<file path="config.mk">
export PLATFORM = asap7
export DESIGN_NAME = instr_queue
export DESIGN_NICKNAME = d
export VERILOG_FILES = /design/src/rtl/instr_pkg.sv /design/src/rtl/instr_field_decode.sv /design/src/rtl/instr_queue.sv
export SDC_FILE = /design/constraint.sdc
export NUM_CORES = 1
export LEC_CHECK = 0
export BUFFER_PORTS_ARGS = -buffer_cell BUFx2_ASAP7_75t_R
export CAP_MARGIN = 20
export CORE_MARGIN = 1
export CORE_UTILIZATION = 51
export CORNER = BC
export DETAILED_ROUTE_END_ITERATION = 8
export PLACE_DENSITY = 0.86
export SYNTH_ARGS = -nofsm -noshare
export SYNTH_HDL_FRONTEND = slang
export SYNTH_SLANG_ARGS = --single-unit
</file>
<file path="constraint.sdc">
# times in ps, capacitances in fF
create_clock -name clk -period 240 [get_ports clk]
set_clock_uncertainty 15 [all_clocks]
set_input_delay 24 -clock clk [delete_from_list [all_inputs] [get_ports clk]]
set_output_delay 24 -clock clk [all_outputs]
set_load 2 [all_outputs]
</file>
<file path="src/rtl/instr_pkg.sv">
`default_nettype none
// ============================================================================
// Package     : instr_pkg
// Description : Shared instruction-word definitions: word width, MIPS-style
//               field bit positions and the packed decoded-field struct.
// Revision    : 1.0 - initial release
// ============================================================================
package instr_pkg;

    localparam int INSTR_W  = 32;

    localparam int OPC_HI   = 31;
    localparam int OPC_LO   = 26;
    localparam int RS_HI    = 25;
    localparam int RS_LO    = 21;
    localparam int RT_HI    = 20;
    localparam int RT_LO    = 16;
    localparam int RD_HI    = 15;
    localparam int RD_LO    = 11;
    localparam int IMM_HI   = 15;
    localparam int IMM_LO   = 0;
    localparam int FUNCT_HI = 5;
    localparam int FUNCT_LO = 0;

    // rd and funct overlap the immediate; all views are kept so any stage can
    // pick the interpretation it needs.
    typedef struct packed {
        logic [OPC_HI-OPC_LO:0]     opcode;
        logic [RS_HI-RS_LO:0]       rs;
        logic [RT_HI-RT_LO:0]       rt;
        logic [RD_HI-RD_LO:0]       rd;
        logic [IMM_HI-IMM_LO:0]     imm;
        logic [FUNCT_HI-FUNCT_LO:0] funct;
    } instr_fields_t;

endpackage
`default_nettype wire

</file>
<file path="src/rtl/instr_field_decode.sv">
`default_nettype none
// ============================================================================
// Module      : instr_field_decode
// Description : Combinational slicing of a 32-bit instruction word into its
//               fields plus sign extension of the 16-bit immediate to XLEN.
// Ports       : instr    - instruction word
//               fields   - decoded field struct
//               imm_sext - immediate sign-extended to XLEN bits (XLEN > 16)
// Revision    : 1.0 - initial release
// ============================================================================
module instr_field_decode
    import instr_pkg::*;
#(
    parameter int XLEN = 64
) (
    input  logic [INSTR_W-1:0] instr,
    output instr_fields_t      fields,
    output logic [XLEN-1:0]    imm_sext
);

    assign fields.opcode = instr[OPC_HI:OPC_LO];
    assign fields.rs     = instr[RS_HI:RS_LO];
    assign fields.rt     = instr[RT_HI:RT_LO];
    assign fields.rd     = instr[RD_HI:RD_LO];
    assign fields.imm    = instr[IMM_HI:IMM_LO];
    assign fields.funct  = instr[FUNCT_HI:FUNCT_LO];

    assign imm_sext = {{(XLEN-16){instr[IMM_HI]}}, instr[IMM_HI:IMM_LO]};

endmodule
`default_nettype wire

</file>
<file path="src/rtl/instr_queue.sv">
`default_nettype none
// ============================================================================
// Module      : instr_queue
// Description : DEPTH-entry instruction FIFO between instruction memory and
//               the control unit, valid/ready on both sides, synchronous
//               flush, head entry decoded into MIPS-style fields.
// Ports       : clk, reset (async, active-low), flush
//               in_valid / in_ready / instruction   - producer side
//               out_valid / out_ready               - consumer side
//               instr_all, instr_* , imm_sext       - decoded head entry
//               count                               - occupancy 0..DEPTH
// Options     : INSTR_QUEUE_BYPASS_EN - empty-queue combinational bypass
// Revision    : 1.0 - initial release
// ============================================================================
module instr_queue
    import instr_pkg::*;
#(
    parameter int DEPTH = 4,
    parameter int XLEN  = 64
) (
    input  logic                       clk,
    input  logic                       reset,
    input  logic                       flush,
    input  logic                       in_valid,
    output logic                       in_ready,
    input  logic [INSTR_W-1:0]         instruction,
    output logic                       out_valid,
    input  logic                       out_ready,
    output logic [INSTR_W-1:0]         instr_all,
    output logic [5:0]                 instr_31_26,
    output logic [4:0]                 instr_25_21,
    output logic [4:0]                 instr_20_16,
    output logic [4:0]                 instr_15_11,
    output logic [15:0]                instr_15_0,
    output logic [5:0]                 instr_5_0,
    output logic [XLEN-1:0]            imm_sext,
    output logic [$clog2(DEPTH+1)-1:0] count
);

    localparam int PTR_W = $clog2(DEPTH);
    localparam int CNT_W = $clog2(DEPTH+1);

    logic [INSTR_W-1:0] mem [DEPTH];
    logic [PTR_W-1:0]   wp;
    logic [PTR_W-1:0]   rp;
    logic [CNT_W-1:0]   cnt;

    logic               empty;
    logic               full;
    logic               push;
    logic               pop;
    logic               wr_en;
    logic               rd_en;
    logic [INSTR_W-1:0] head_word;

    assign empty    = (cnt == '0);
    assign full     = (cnt == CNT_W'(DEPTH));
    assign in_ready = !full;
    assign push     = in_valid && in_ready;
    assign pop      = out_valid && out_ready;
    // A pop can only retire a stored entry; a bypassed word is never stored.
    assign rd_en    = pop && !empty;

`ifdef INSTR_QUEUE_BYPASS_EN
    logic bypass;
    assign bypass    = empty && in_valid && !flush;
    assign out_valid = !empty || bypass;
    assign head_word = bypass ? instruction : (empty ? '0 : mem[rp]);
    // Word consumed straight through is not written.
    assign wr_en     = push && !(bypass && out_ready);
`else
    assign out_valid = !empty;
    assign head_word = empty ? '0 : mem[rp];
    assign wr_en     = push;
`endif

    always_ff @(posedge clk or negedge reset) begin
        if (!reset) begin
            wp  <= '0;
            rp  <= '0;
            cnt <= '0;
        end else if (flush) begin
            wp  <= '0;
            rp  <= '0;
            cnt <= '0;
        end else begin
            if (wr_en) wp <= wp + PTR_W'(1);
            if (rd_en) rp <= rp + PTR_W'(1);
            case ({wr_en, rd_en})
                2'b10:   cnt <= cnt + CNT_W'(1);
                2'b01:   cnt <= cnt - CNT_W'(1);
                default: cnt <= cnt;
            endcase
        end
    end

    always_ff @(posedge clk or negedge reset) begin
        if (!reset) begin
            for (int i = 0; i < DEPTH; i++) mem[i] <= '0;
        end else if (wr_en && !flush) begin
            mem[wp] <= instruction;
        end
    end

    instr_fields_t fields;

    instr_field_decode #(
        .XLEN (XLEN)
    ) u_decode (
        .instr    (head_word),
        .fields   (fields),
        .imm_sext (imm_sext)
    );

    assign instr_all   = head_word;
    assign instr_31_26 = fields.opcode;
    assign instr_25_21 = fields.rs;
    assign instr_20_16 = fields.rt;
    assign instr_15_11 = fields.rd;
    assign instr_15_0  = fields.imm;
    assign instr_5_0   = fields.funct;
    assign count       = cnt;

endmodule
`default_nettype wire

</file>
# Yosys cells after proc, flatten, opt, wreduce, memory -nomap -nowiden
# Index checks and enable logic that the tools add are counted.
classes:
  n_addsub: 4
  magnitude_cmp: 3
  bitwise_logic: 2
  reduce_logical: 12
  mux: 13
  eq_ne: 3
op_table:
  columns: ["operator", "count"]
  rows:
  - ["128-bit bitwise mux", 1]
  - ["32-bit two-way mux", 4]
  - ["32-bit binary-select mux with 2-bit select", 1]
  - ["32-bit demux with 2-bit select", 1]
  - ["2-bit two-way mux", 4]
  - ["3-bit greater-or-equal comparator, second input constant", 2]
  - ["2-bit inverter with 3-bit output", 2]
  - ["3-bit case mux with 2 select lines", 1]
  - ["1-bit logical AND", 5]
  - ["2-bit by 1-bit adder with 2-bit output, second input constant", 2]
  - ["2-bit nonzero test", 2]
  - ["3-bit by 1-bit adder with 3-bit output, second input constant", 1]
  - ["3-bit equality test, second input constant", 1]
  - ["1-bit zero test", 3]
  - ["3-bit zero test", 1]
  - ["3-bit by 1-bit < comparator with 1-bit output, second input constant", 1]
  - ["3-bit two-way mux", 1]
  - ["3-bit nonzero test", 1]
  - ["3-bit by 1-bit subtractor with 3-bit output, second input constant", 1]
  - ["2-bit by 1-bit equality test with 1-bit output, second input constant", 1]
  - ["2-bit equality test, second input constant", 1]
word_totals:
  output_inout_bits: 144
  elab_cells: 44
  reg_bits: 135

# Depth between registers and ports, before layout
# Gate-level depths: netlist of run 1.
depth:
  word_depth: 7
  mapped_depth: 7

# Hierarchy
# A second synthesis of run 1 with hierarchy kept.
unflattened:
  hier_cells: 867
  area_unflattened_um2: 114.599
modules_own_cells:
  columns: ["module", "cells_each", "instances", "area_each_um2"]
  rows:
  - ["instr_queue", 760, 1, 106.798]
  - ["instr_field_decode", 107, 1, 7.800]

# Worst setup path before layout of run 1
# No wires, ideal clock.
synth_path:
  kind: "reg-to-output"
  from: "register cnt[1] (netlist: count[1])"
  to: "output port imm_sext[16]"
  setup_slack_ps: -17.3
  t_required_ps: 201.0
  path_buffers: 2
  stages_incl_launch_ff: 5
  t_arrival_ps: 218.3
  path_cell_list: "DFFASRHQNx1 NAND3x1 BUFx2 OA21x2 BUFx2"
synth_via:
  elab_chain_cells: 2
synth_rtl:
  columns: ["item", "line_no", "text"]
  rows:
  - ["from (decl)", "instr_queue.sv:46", "logic [CNT_W-1:0] cnt;"]
  - ["from (signal assigned)", "instr_queue.sv:90", "2'b10: cnt <= cnt + CNT_W'(1);"]
  - ["from (signal assigned)", "instr_queue.sv:91", "2'b01: cnt <= cnt - CNT_W'(1);"]
  - ["from (signal assigned)", "instr_queue.sv:92", "default: cnt <= cnt;"]
  - ["3-bit zero test", "instr_queue.sv:56", "assign empty = (cnt == '0);"]
  - ["32-bit two-way mux", "instr_queue.sv:73", "assign head_word = empty ? '0 : mem[rp];"]
  - ["to (decl)", "instr_queue.sv:36", "output logic [XLEN-1:0] imm_sext,"]
# No other way between the ends.

# Worst setup path in the final report of run 1
layout_path:
  from: "register rp[0]"
  to: "output port imm_sext[20]"
layout_via:
  elab_chain_cells: 5
layout_rtl:
  columns: ["item", "line_no", "text"]
  rows:
  - ["from (decl)", "instr_queue.sv:45", "logic [PTR_W-1:0] rp;"]
  - ["from (signal assigned)", "instr_queue.sv:88", "if (rd_en) rp <= rp + PTR_W'(1);"]
  - ["2-bit inverter with 3-bit output (implied by the code)", "instr_queue.sv:73", null]
  - ["32-bit binary-select mux with 2-bit select", "instr_queue.sv:73", null]
  - ["32-bit two-way mux (implied by the code) (2 in series)", "instr_queue.sv:73", null]
  - ["32-bit two-way mux", "instr_queue.sv:73", null]
# No other way between the ends. The select of a mux whose other input is x is not followed.

==> flow_summary.ini, run 1 <==
[outcome]
status = finished, violations left
violations = negative setup slack

[worst_setup_path]
r2r-end = mem[117]$_DFFE_PN0P_
reg2reg_from = count[1]$_DFFE_PN0P_
worstPathMaxFanout = 13
reg2reg_slack_ps = 9
crit_type = register to output port
critical_path_required_ps = 201
cp_common_cell = BUFx6f
path_cells = BUFx6f > NAND2x1 > OA211x2 > OA21x2 > BUFx6f > BUFx2
cp-end-kind = output port
critPathSlowestCell = DFFASRHQNx1
cp-startpoint = rp[0]$_DFFE_PN0P_
worst-r2r-cell-count = 6
slowest_delay_ps = 45
cp-start-kind = register
cp_data_arrival_time_ps = 227

[power]
p_leak_nw = 80.41
ir_drop_v = 0.009476
pwr_density_cell_nw_per_um2 = 23350
fin_total_pwr_w = 0.003436

[sta]
fin_ws_ps = -26.37
setup_violations = 139
period_needed_ps = 266.4
worstMarginPinSlew_ps = 98.72
drv_slew = 0
finalCritPeriodShare_pct = 111.0
rsz0062_at_grt = yes
hold_viol = 0
finalSetupTns_ps = -3159
clock.fmax_mhz = 3754
slew-limit-headroom_pct = 69.15

[synthesis]
yosysTopAreaCell = DFFASRHQNx1
ys_seq_elements = 135
yosysSeqAreaShare_pct = 44.65
yosys_warnings = 1
synth.top_cell.area_share_pct = 44.65
yosysUniqueCellTypes = 26
synth_ff_type = DFFASRHQNx1
netlist_area_sq_um = 114.6
syn_inst = 867
synth_area_per_cell_sq_um = 0.1322
synth.area.top_cells = DFFASRHQNx1 45%, BUFx2 9.3%, OA21x2 8.9%, OA211x2 6.7%, OR3x1 5.3%
synth-async-reset-ratio_pct = 100.0

[clock_network]
clkSlewWorstSetupHoldPaths_ps = 12
clock-sinks = 135
clock_latency_ps = 61
cts_root_buf = BUFx4
htree_levels = 4
cts-buffers-inserted = 17
cts_tree = done
cts_buffer_depth = 2

[finish]
finish.utilization_pct = 66.24
insertedDiodeCount = 0
final_nets = 1258
drive_gt1_share_pct = 48.95
fillers = 954
area_growth_syn_to_layout_pct = 28.36

[worst_hold_path]
worstHoldStart = instruction[13]
hold_end = mem[77]$_DFFE_PN0P_
hp-class = primary input to register
min_path_cells = 5

[detailed_routing]
wl_per_cell_um = 2.108
ant_nets = 0
route.detailed.drc = 0
routed_via_density = 7.083
wirelength_um = 2833
drtIter0Drc = 232
vias = 9520
first_pass_iters = 4

[placement]
dp_hpwl_um = 1675
place.gp.congestion = 0.5623
io_buffers = 180

[global_routing]
grt_usage_pct = 11.55
grt_max_degree = 43
grt_pass1_vias = 8414
grt_pass1_wl_um = 4246
grt-ovfl-total = 0

[floorplan]
die_area_sq_um = 288.7
start_util_pct = 51.60
dieHeight_um = 16.99
io_pins = 181
row_count = 55
fp.dieW_um = 16.99
coreArea_sq_um = 222.1

[job]
drv_cap = 0
## logic make-up after synthesis
group	synth area share (%)
other	0.03816
XOR/XNOR	0.4197
AO/OA/AOI/OAI	24.47
AND/OR/NAND/NOR	14.35
buffers and inverters	16.08
flip-flops	44.65
## cell usage in the layout (no fill, tap or decap), types with 4 or more instances in the layout
cell type,n
BUFx2,244
DFFASRHQNx1,135
TIEHIx1,135
BUFx3,104
INVx1,102
OA21x2,100
OR3x1,70
OA211x2,66
NAND2x1,58
AO21x1,57
AND3x1,35
AOI21x1,35
BUFx6f,18
BUFx10,16
NAND2x2,10
AO21x2,8
BUFx8,4
BUFx12f,4
## per-stage QoR
stage | hold WS [ps] | area, sq um | worst slack, ps | cells
4_1_cts | 0.5965 | 144.9 | -24.63 | 1333
6_report | 1.404 | 147.1 | -26.37 | 1344
2_1_floorplan | -7.904 | 120.8 | -1.565 | 1001
3_3_place_gp | 20.15 | 126.6 | 28.90 | 1151
3_5_place_dp | 18.95 | 126.6 | 26.00 | 1151
5_1_grt | 0.1948 | 147.1 | -32.90 | 1344
## power breakdown
group,switching (W),internal [W]
Sequential,0.000170,0.00113
Combinational,0.000551,0.000659
Clock,0.000364,0.000558
Total,0.00108,0.00235
## per-layer routing
layer	part of all wire [%]	vias up	routed length, um	global-route usage, %
M3	50	1021	1426	24.18
M7	0	-	0	0
M4	17	107	492	3.946
M1	-	3348	-	-
M6	0.035	0	1	0
M2	29	5040	834	25.83
M5	2.7	4	77	2.564
## repair_timing
action	4_1_cts	5_1_grt
cloned	6	4
endpoints found under the setup margin	140	140
hold buffers	142	1
setup buffers	2	6
endpoints found under the hold margin	270	1
gates resized for setup	83	43
pin swaps	0	5
## Yosys cell counts, types with 2 or more instances
library cell  number
NOR2x2             2
NAND2x2            2
XNOR2x2            3
OR3x1             70
AO21x2             8
NAND2x1           66
BUFx4f             8
BUFx6f            11
AO21x1            57
AOI21x1           35
DFFASRHQNx1      135
AND2x2             3
AND3x1            35
OR2x2              2
INVx1            103
BUFx3              7
BUFx2            147
OA21x2           100
OA211x2           66
## registers in the layout (all words and copies together), names as in the netlist
| name | flops |
|---|---|
| count | 3 |
| mem | 128 |
| wp | 2 |
| rp | 2 |
## worst max-delay path by stage
stage	end	slack, ps	depth (start not counted)
after floorplan	imm_sext[16]	-2	4
after global placement	instr_all[11]	29	5
final	imm_sext[20]	-26	6
after CTS	instr_15_0[14]	-25	6
after global routing	imm_sext[45]	-33	6
after detailed placement	instr_15_11[0]	26	5
## worst max-delay path: cells and delay by family (launching register included)
kind | cells | cell delay, ps
flip-flops | 1 | 45
AND/OR/NAND/NOR | 1 | 7
buffers and inverters | 3 | 57
AO/OA/AOI/OAI | 2 | 53
## layout make-up
cell class | instances | area (sq um) | area share [%]
clock buffer | 24 | 4.666 | 3.171
sequential | 135 | 51.18 | 34.78
timing repair buffer | 374 | 31.33 | 21.29
clock inverter | 8 | 0.6998 | 0.4756
tap | 110 | 3.208 | 2.180
inverter | 104 | 4.578 | 3.111
tie | 135 | 5.905 | 4.013
multi-input combinational | 454 | 45.58 | 30.98
Power figures use the tool's default switching activity.
==> inputs of run 2 (changes only) <==
Settings changed: CAP_MARGIN 20 to unset, REMOVE_ABC_BUFFERS set to 1, TNS_END_PERCENT set to 20.
==> run 2 against run 1 <==
  * The flow still finishes with violations (negative setup slack)
  * Utilization decreased by 1.9 points
  * Cell area decreased by 2.9%
  * Flip-flop and latch count unchanged
  * First-iteration DRC count up 13%
  * Sequential power hardly changed
  * Clock-buffer cell count unchanged
  * Total power fell by 2.0%
  * Die area stayed put
  * Critical path type unchanged
  * Largest cell class unchanged
  * Highest routed layer is now M5
==> flow_summary.ini, run 2 (synthesized netlist as in run 1, its figures left out) <==
[sta]
fin_ws_ps = -40.74
worstMarginPinSlew_ps = 159.5
period_needed_ps = 280.7
rsz0062_at_grt = yes
drv_slew = 0
finalCritPeriodShare_pct = 117.0
clock.fmax_mhz = 3562
hold_viol = 0
slew-limit-headroom_pct = 50.15
setup_violations = 140

[worst_setup_path]
critical_path_required_ps = 201
cp-start-kind = register
worst-r2r-cell-count = 6
cp-end-kind = output port
worst-path-buf-inv = 3
cp_data_arrival_time_ps = 242
reg2reg_slack_ps = 19
path_cells = BUFx6f > NAND2x1 > OA211x2 > OA21x2 > BUFx6f > BUFx2
slowest_delay_ps = 47
cp_top_family = buffers and inverters
r2r-end = mem[114]$_DFFE_PN0P_
cp_common_cell = BUFx6f
critPathSlowestCell = DFFASRHQNx1
crit_type = register to output port
reg2reg_from = count[1]$_DFFE_PN0P_
worstPathMaxFanout = 52

[placement]
place.gp.congestion = 0.5520
io_buffers = 180
placed_cells = 1149
dp_hpwl_um = 1669

[clock_network]
clock-sinks = 135
clkSlewWorstSetupHoldPaths_ps = 12
cts_root_buf = BUFx4
htree_levels = 4
cts_buffer_depth = 2
cts-buffers-inserted = 17
clock_latency_ps = 63
cts_tree = done

[power]
p_int_w = 0.002310
p_switching_w = 0.001057
pwr_density_cell_nw_per_um2 = 23570
pwr-share-seq_pct = 38.5
ir_drop_v = 0.008265
sw_frac_of_total_pct = 31.39
combPwrFrac_pct = 33.9
p_leak_nw = 73.75
pwr-share-clk_pct = 27.6

[global_routing]
grt_pass1_vias = 8451
grt_max_degree = 80
grt_pass1_wl_um = 4222
grt_usage_pct = 11.37
grt-ovfl-total = 0

[outcome]
status = finished, violations left
violations = negative setup slack

[worst_hold_path]
hp-class = primary input to register
worstHoldStart = out_ready
hold_end = count[1]$_DFFE_PN0P_
min_path_cells = 5

[detailed_routing]
route.detailed.drc = 0
drtIter0Drc = 261
wl_per_cell_um = 2.032
wirelength_um = 2700
routed_via_density = 6.955
first_pass_iters = 4
ant_nets = 0
vias = 9243

[finish]
drive_gt1_share_pct = 47.50
insertedDiodeCount = 0
final_cell_mix = 322 x BUFx2, 135 x DFFASRHQNx1, 135 x TIEHIx1
largest_register_ffs = 128
fin_cells = 1329
final_nets = 1243
final_common_cell = BUFx2
finish.utilization_pct = 64.30
area_growth_syn_to_layout_pct = 24.60
largest_register = mem

[floorplan]
die_area_sq_um = 288.7
io_pins = 181
dieHeight_um = 16.99
coreArea_sq_um = 222.1
fp.dieW_um = 16.99
start_util_pct = 51.60
row_count = 55

[job]
drv_cap = 0
## run 2: area by class of cell
| type | count | area (sq um) |
|---|---|---|
| inverter | 104 | 4.564 |
| sequential | 135 | 51.18 |
| clock buffer | 24 | 4.724 |
| tie | 135 | 5.905 |
| timing repair buffer | 359 | 27.59 |
| multi-input combinational | 454 | 44.98 |
| fill | 1080 | 79.30 |
| clock inverter | 8 | 0.6853 |
| tap | 110 | 3.208 |
## run 2: layer usage
metal	wire (um)	up-vias	track usage (%)
M6	0	0	0
M5	120	0	2.991
M3	1373	862	24.27
M4	400	145	2.929
M2	806	4917	25.34
M1	-	3319	-
M7	0	-	0
## run 2: power by group through the flow
stage | registers, W | logic [W] | clock network [W]
after global routing | 0.00131 | 0.00119 | 0.000953
after CTS | 0.00129 | 0.00113 | 0.000925
final | 0.00130 | 0.00114 | 0.000928
after detailed placement | 0.00131 | 0.00103 | 0
after global placement | 0.00130 | 0.00102 | 0
after floorplan | 0.00131 | 0.000790 | 0
## run 2: metrics by stage
stage / setup TNS [ps] / hold slack, ps / power [W] / setup WS (ps) / cell area [sq um]
after detailed placement: 0 / 2.387 / 0.002340 / 25.18 / 126.4
after global routing: -5900 / 3.464 / 0.003455 / -48.56 / 142.8
after global placement: 0 / 2.261 / 0.002321 / 27.38 / 126.4
after floorplan: -42307 / -7.904 / 0.002102 / -333.7 / 106.6
final: -4713 / 3.069 / 0.003366 / -40.74 / 142.8
after CTS: -4358 / 0.3337 / 0.003353 / -36.16 / 142.7
## run 2: what timing repair did
item                                   4_1_cts  5_1_grt
endpoints found under the hold margin      270        1
setup buffers                                3        0
setup endpoints to repair                  140      140
pin swaps                                    1        0
gates cloned                                 1        0
hold buffers                               143        1
gates resized for setup                      4        2
## run 2: worst max-delay path by stage
| stage | from | to | slack [ps] | cells after the start |
|---|---|---|---|---|
| final | rp[0]$_DFFE_PN0P_ | imm_sext[42] | -41 | 6 |
| after global placement | rp[0]$_DFFE_PN0P_ | imm_sext[15] | 27 | 6 |
| after CTS | rp[0]$_DFFE_PN0P_ | imm_sext[59] | -36 | 6 |
| after detailed placement | rp[0]$_DFFE_PN0P_ | imm_sext[57] | 25 | 6 |
| after floorplan | rp[0]$_DFFE_PN0P_ | imm_sext[15] | -334 | 3 |
| after global routing | rp[0]$_DFFE_PN0P_ | imm_sext[63] | -49 | 6 |
## run 2: tightest hold or removal path, cell delays in order
cell	delay, ps
BUFx2	10
BUFx2	16
OR3x1	17
AOI21x1	8
OA21x2	17
==> inputs of run 3 (changes only) <==
--- a/constraint.sdc
+++ b/constraint.sdc
@@ -5,2 +5,2 @@
 set_output_delay 24 -clock clk [all_outputs]
-set_load 2 [all_outputs]
+set_load 0.5 [all_outputs]
==> run 3 against run 2 <==
  * Utilization up 1.2 points
  * Clock power increased by 9.9%
  * Cell area increased by 1.8%
  * Total power up 2.0%
  * Die area did not move
  * Global-route usage grew 0.11 points
  * Non-clock buffer count grew 9
  * The flow still finishes with violations (negative setup slack)
  * Worst setup slack better by 12 ps
  * Sequential power barely moved
==> flow_summary.ini, run 3 (synthesized netlist as in run 1, its figures left out) <==
[placement]
io_buffers = 180
pre_cts_slack_ps = 26.95
place.gp.congestion = 0.5558
dpl_cell_area_sq_um = 126.4
dp_hpwl_um = 1682
placed_cells = 1151

[outcome]
violations = negative setup slack
status = finished, violations left

[worst_setup_path]
reg2reg_from = count[1]$_DFFE_PN0P_
crit_end = instr_all[31]
slowest_delay_ps = 48
path_cells = BUFx6f > BUFx4 > NAND2x1 > OA211x2 > OA21x2 > BUFx2
cp-startpoint = rp[0]$_DFFE_PN0P_
cp-start-kind = register
crit_type = register to output port
reg2reg_slack_ps = 14
cp_top_family = buffers and inverters
r2r-end = mem[95]$_DFFE_PN0P_
cp_data_arrival_time_ps = 229
worst-path-buf-inv = 3
critPathSlowestCell = DFFASRHQNx1
worst-path-stages = 6
worstPathMaxFanout = 9
worst-r2r-cell-count = 6
critical_path_required_ps = 201
cp-end-kind = output port

[detailed_routing]
route.detailed.drc = 0
wirelength_um = 2820
drtIter0Drc = 328
wl_per_cell_um = 2.108
routed_via_density = 6.986
ant_nets = 0
first_pass_iters = 4
vias = 9347

[worst_hold_path]
hp-class = primary input to register
worstHoldStart = in_valid

[clock_network]
cts_root_buf = BUFx4
cts_tree = done
clkSlewWorstSetupHoldPaths_ps = 11
clock_latency_ps = 62
cts_buffer_depth = 2
clock-sinks = 135
cts-buffers-inserted = 17
htree_levels = 4

[floorplan]
die_area_sq_um = 288.7
io_pins = 181
dieHeight_um = 16.99
start_util_pct = 51.60
fp.dieW_um = 16.99
coreArea_sq_um = 222.1
row_count = 55

[global_routing]
grt_usage_pct = 11.47
grt-ovfl-total = 0
grt_pass1_wl_um = 4241
grt_pass1_vias = 8522
grt_max_degree = 49

[finish]
final_common_cell = BUFx2
final_nets = 1252
largest_register = mem
final_cell_area_sq_um = 145.5
drive_gt1_share_pct = 48.45
insertedDiodeCount = 0
finish.utilization_pct = 65.48
seqCellArea_sq_um = 51.18
final_cell_mix = 322 x BUFx2, 135 x DFFASRHQNx1, 135 x TIEHIx1
area_growth_syn_to_layout_pct = 26.89
fin_cells = 1338
multi_input_area_sq_um = 45.39
largest_register_ffs = 128
fillers = 1053

[power]
ir_drop_v = 0.007948
p_leak_nw = 77.24
pwr_density_cell_nw_per_um2 = 23600

[sta]
finalSetupTns_ps = -3242
hold_viol = 0
drv_slew = 0
rsz0062_at_grt = yes
setup_violations = 139
worstMarginPinSlew_ps = 150.6
clock.fmax_mhz = 3728
fin_ws_ps = -28.26
finalCritPeriodShare_pct = 111.8
slew-limit-headroom_pct = 52.93
period_needed_ps = 268.3

[job]
drv_cap = 0
## run 3: worst min path at each step
stage | end | slack, ps | depth (start not counted)
CTS | mem[77]$_DFFE_PN0P_ | 0.02 | 5
floorplan | count[0]$_DFFE_PN0P_ | -8 | 0
detailed placement | rp[0]$_DFFE_PN0P_ | 25 | 2
global route | count[1]$_DFFE_PN0P_ | 0.1 | 4
global placement | rp[0]$_DFFE_PN0P_ | 25 | 2
finish | count[1]$_DFFE_PN0P_ | 1 | 4
## run 3: per-layer routing
layer  GRT usage [%]  up-vias  routed length [um]
M5             2.350        0                  97
M2             25.44     4919                 819
M4             3.740      141                 441
M1                 -     3337                   -
M3             24.52      950                1460
M6                 0        0                   0
M7                 0        -                   0
## run 3: stage by stage
step           hold slack [ps]  total power, W
5_1_grt                 0.1246        0.003522
3_3_place_gp             24.91        0.002258
4_1_cts                0.02100        0.003392
2_1_floorplan           -7.904        0.002040
3_5_place_dp             25.31        0.002277
6_report                 1.426        0.003433
## run 3: timing repair
action,in CTS,in global routing
setup endpoints to repair,140,139
gates resized for setup,18,25
setup buffers,3,1
hold buffers,143,1
pin swaps,1,8
cloned,2,5
hold endpoints to repair,177,1
## run 3: area by class of cell
type	instances	share of cell area, %
multi-input combinational	454	31.20
tie	135	4.060
inverter	104	3.138
sequential	135	35.18
clock buffer	30	4.030
clock inverter	2	0.1103
timing repair buffer	368	20.07
tap	110	2.205
## run 3: worst min-delay path, stage by stage
cell     delay (ps)
BUFx2            11
BUFx2            16
OA211x2          22
OA21x2           17
## run 3: report_power, final
part,total (W),internal (W),switching (W),leakage (nW)
registers,0.00130,0.00113,0.000166,15.4
logic,0.00111,0.000624,0.000485,56.2
clock network,0.00102,0.000682,0.000341,5.66
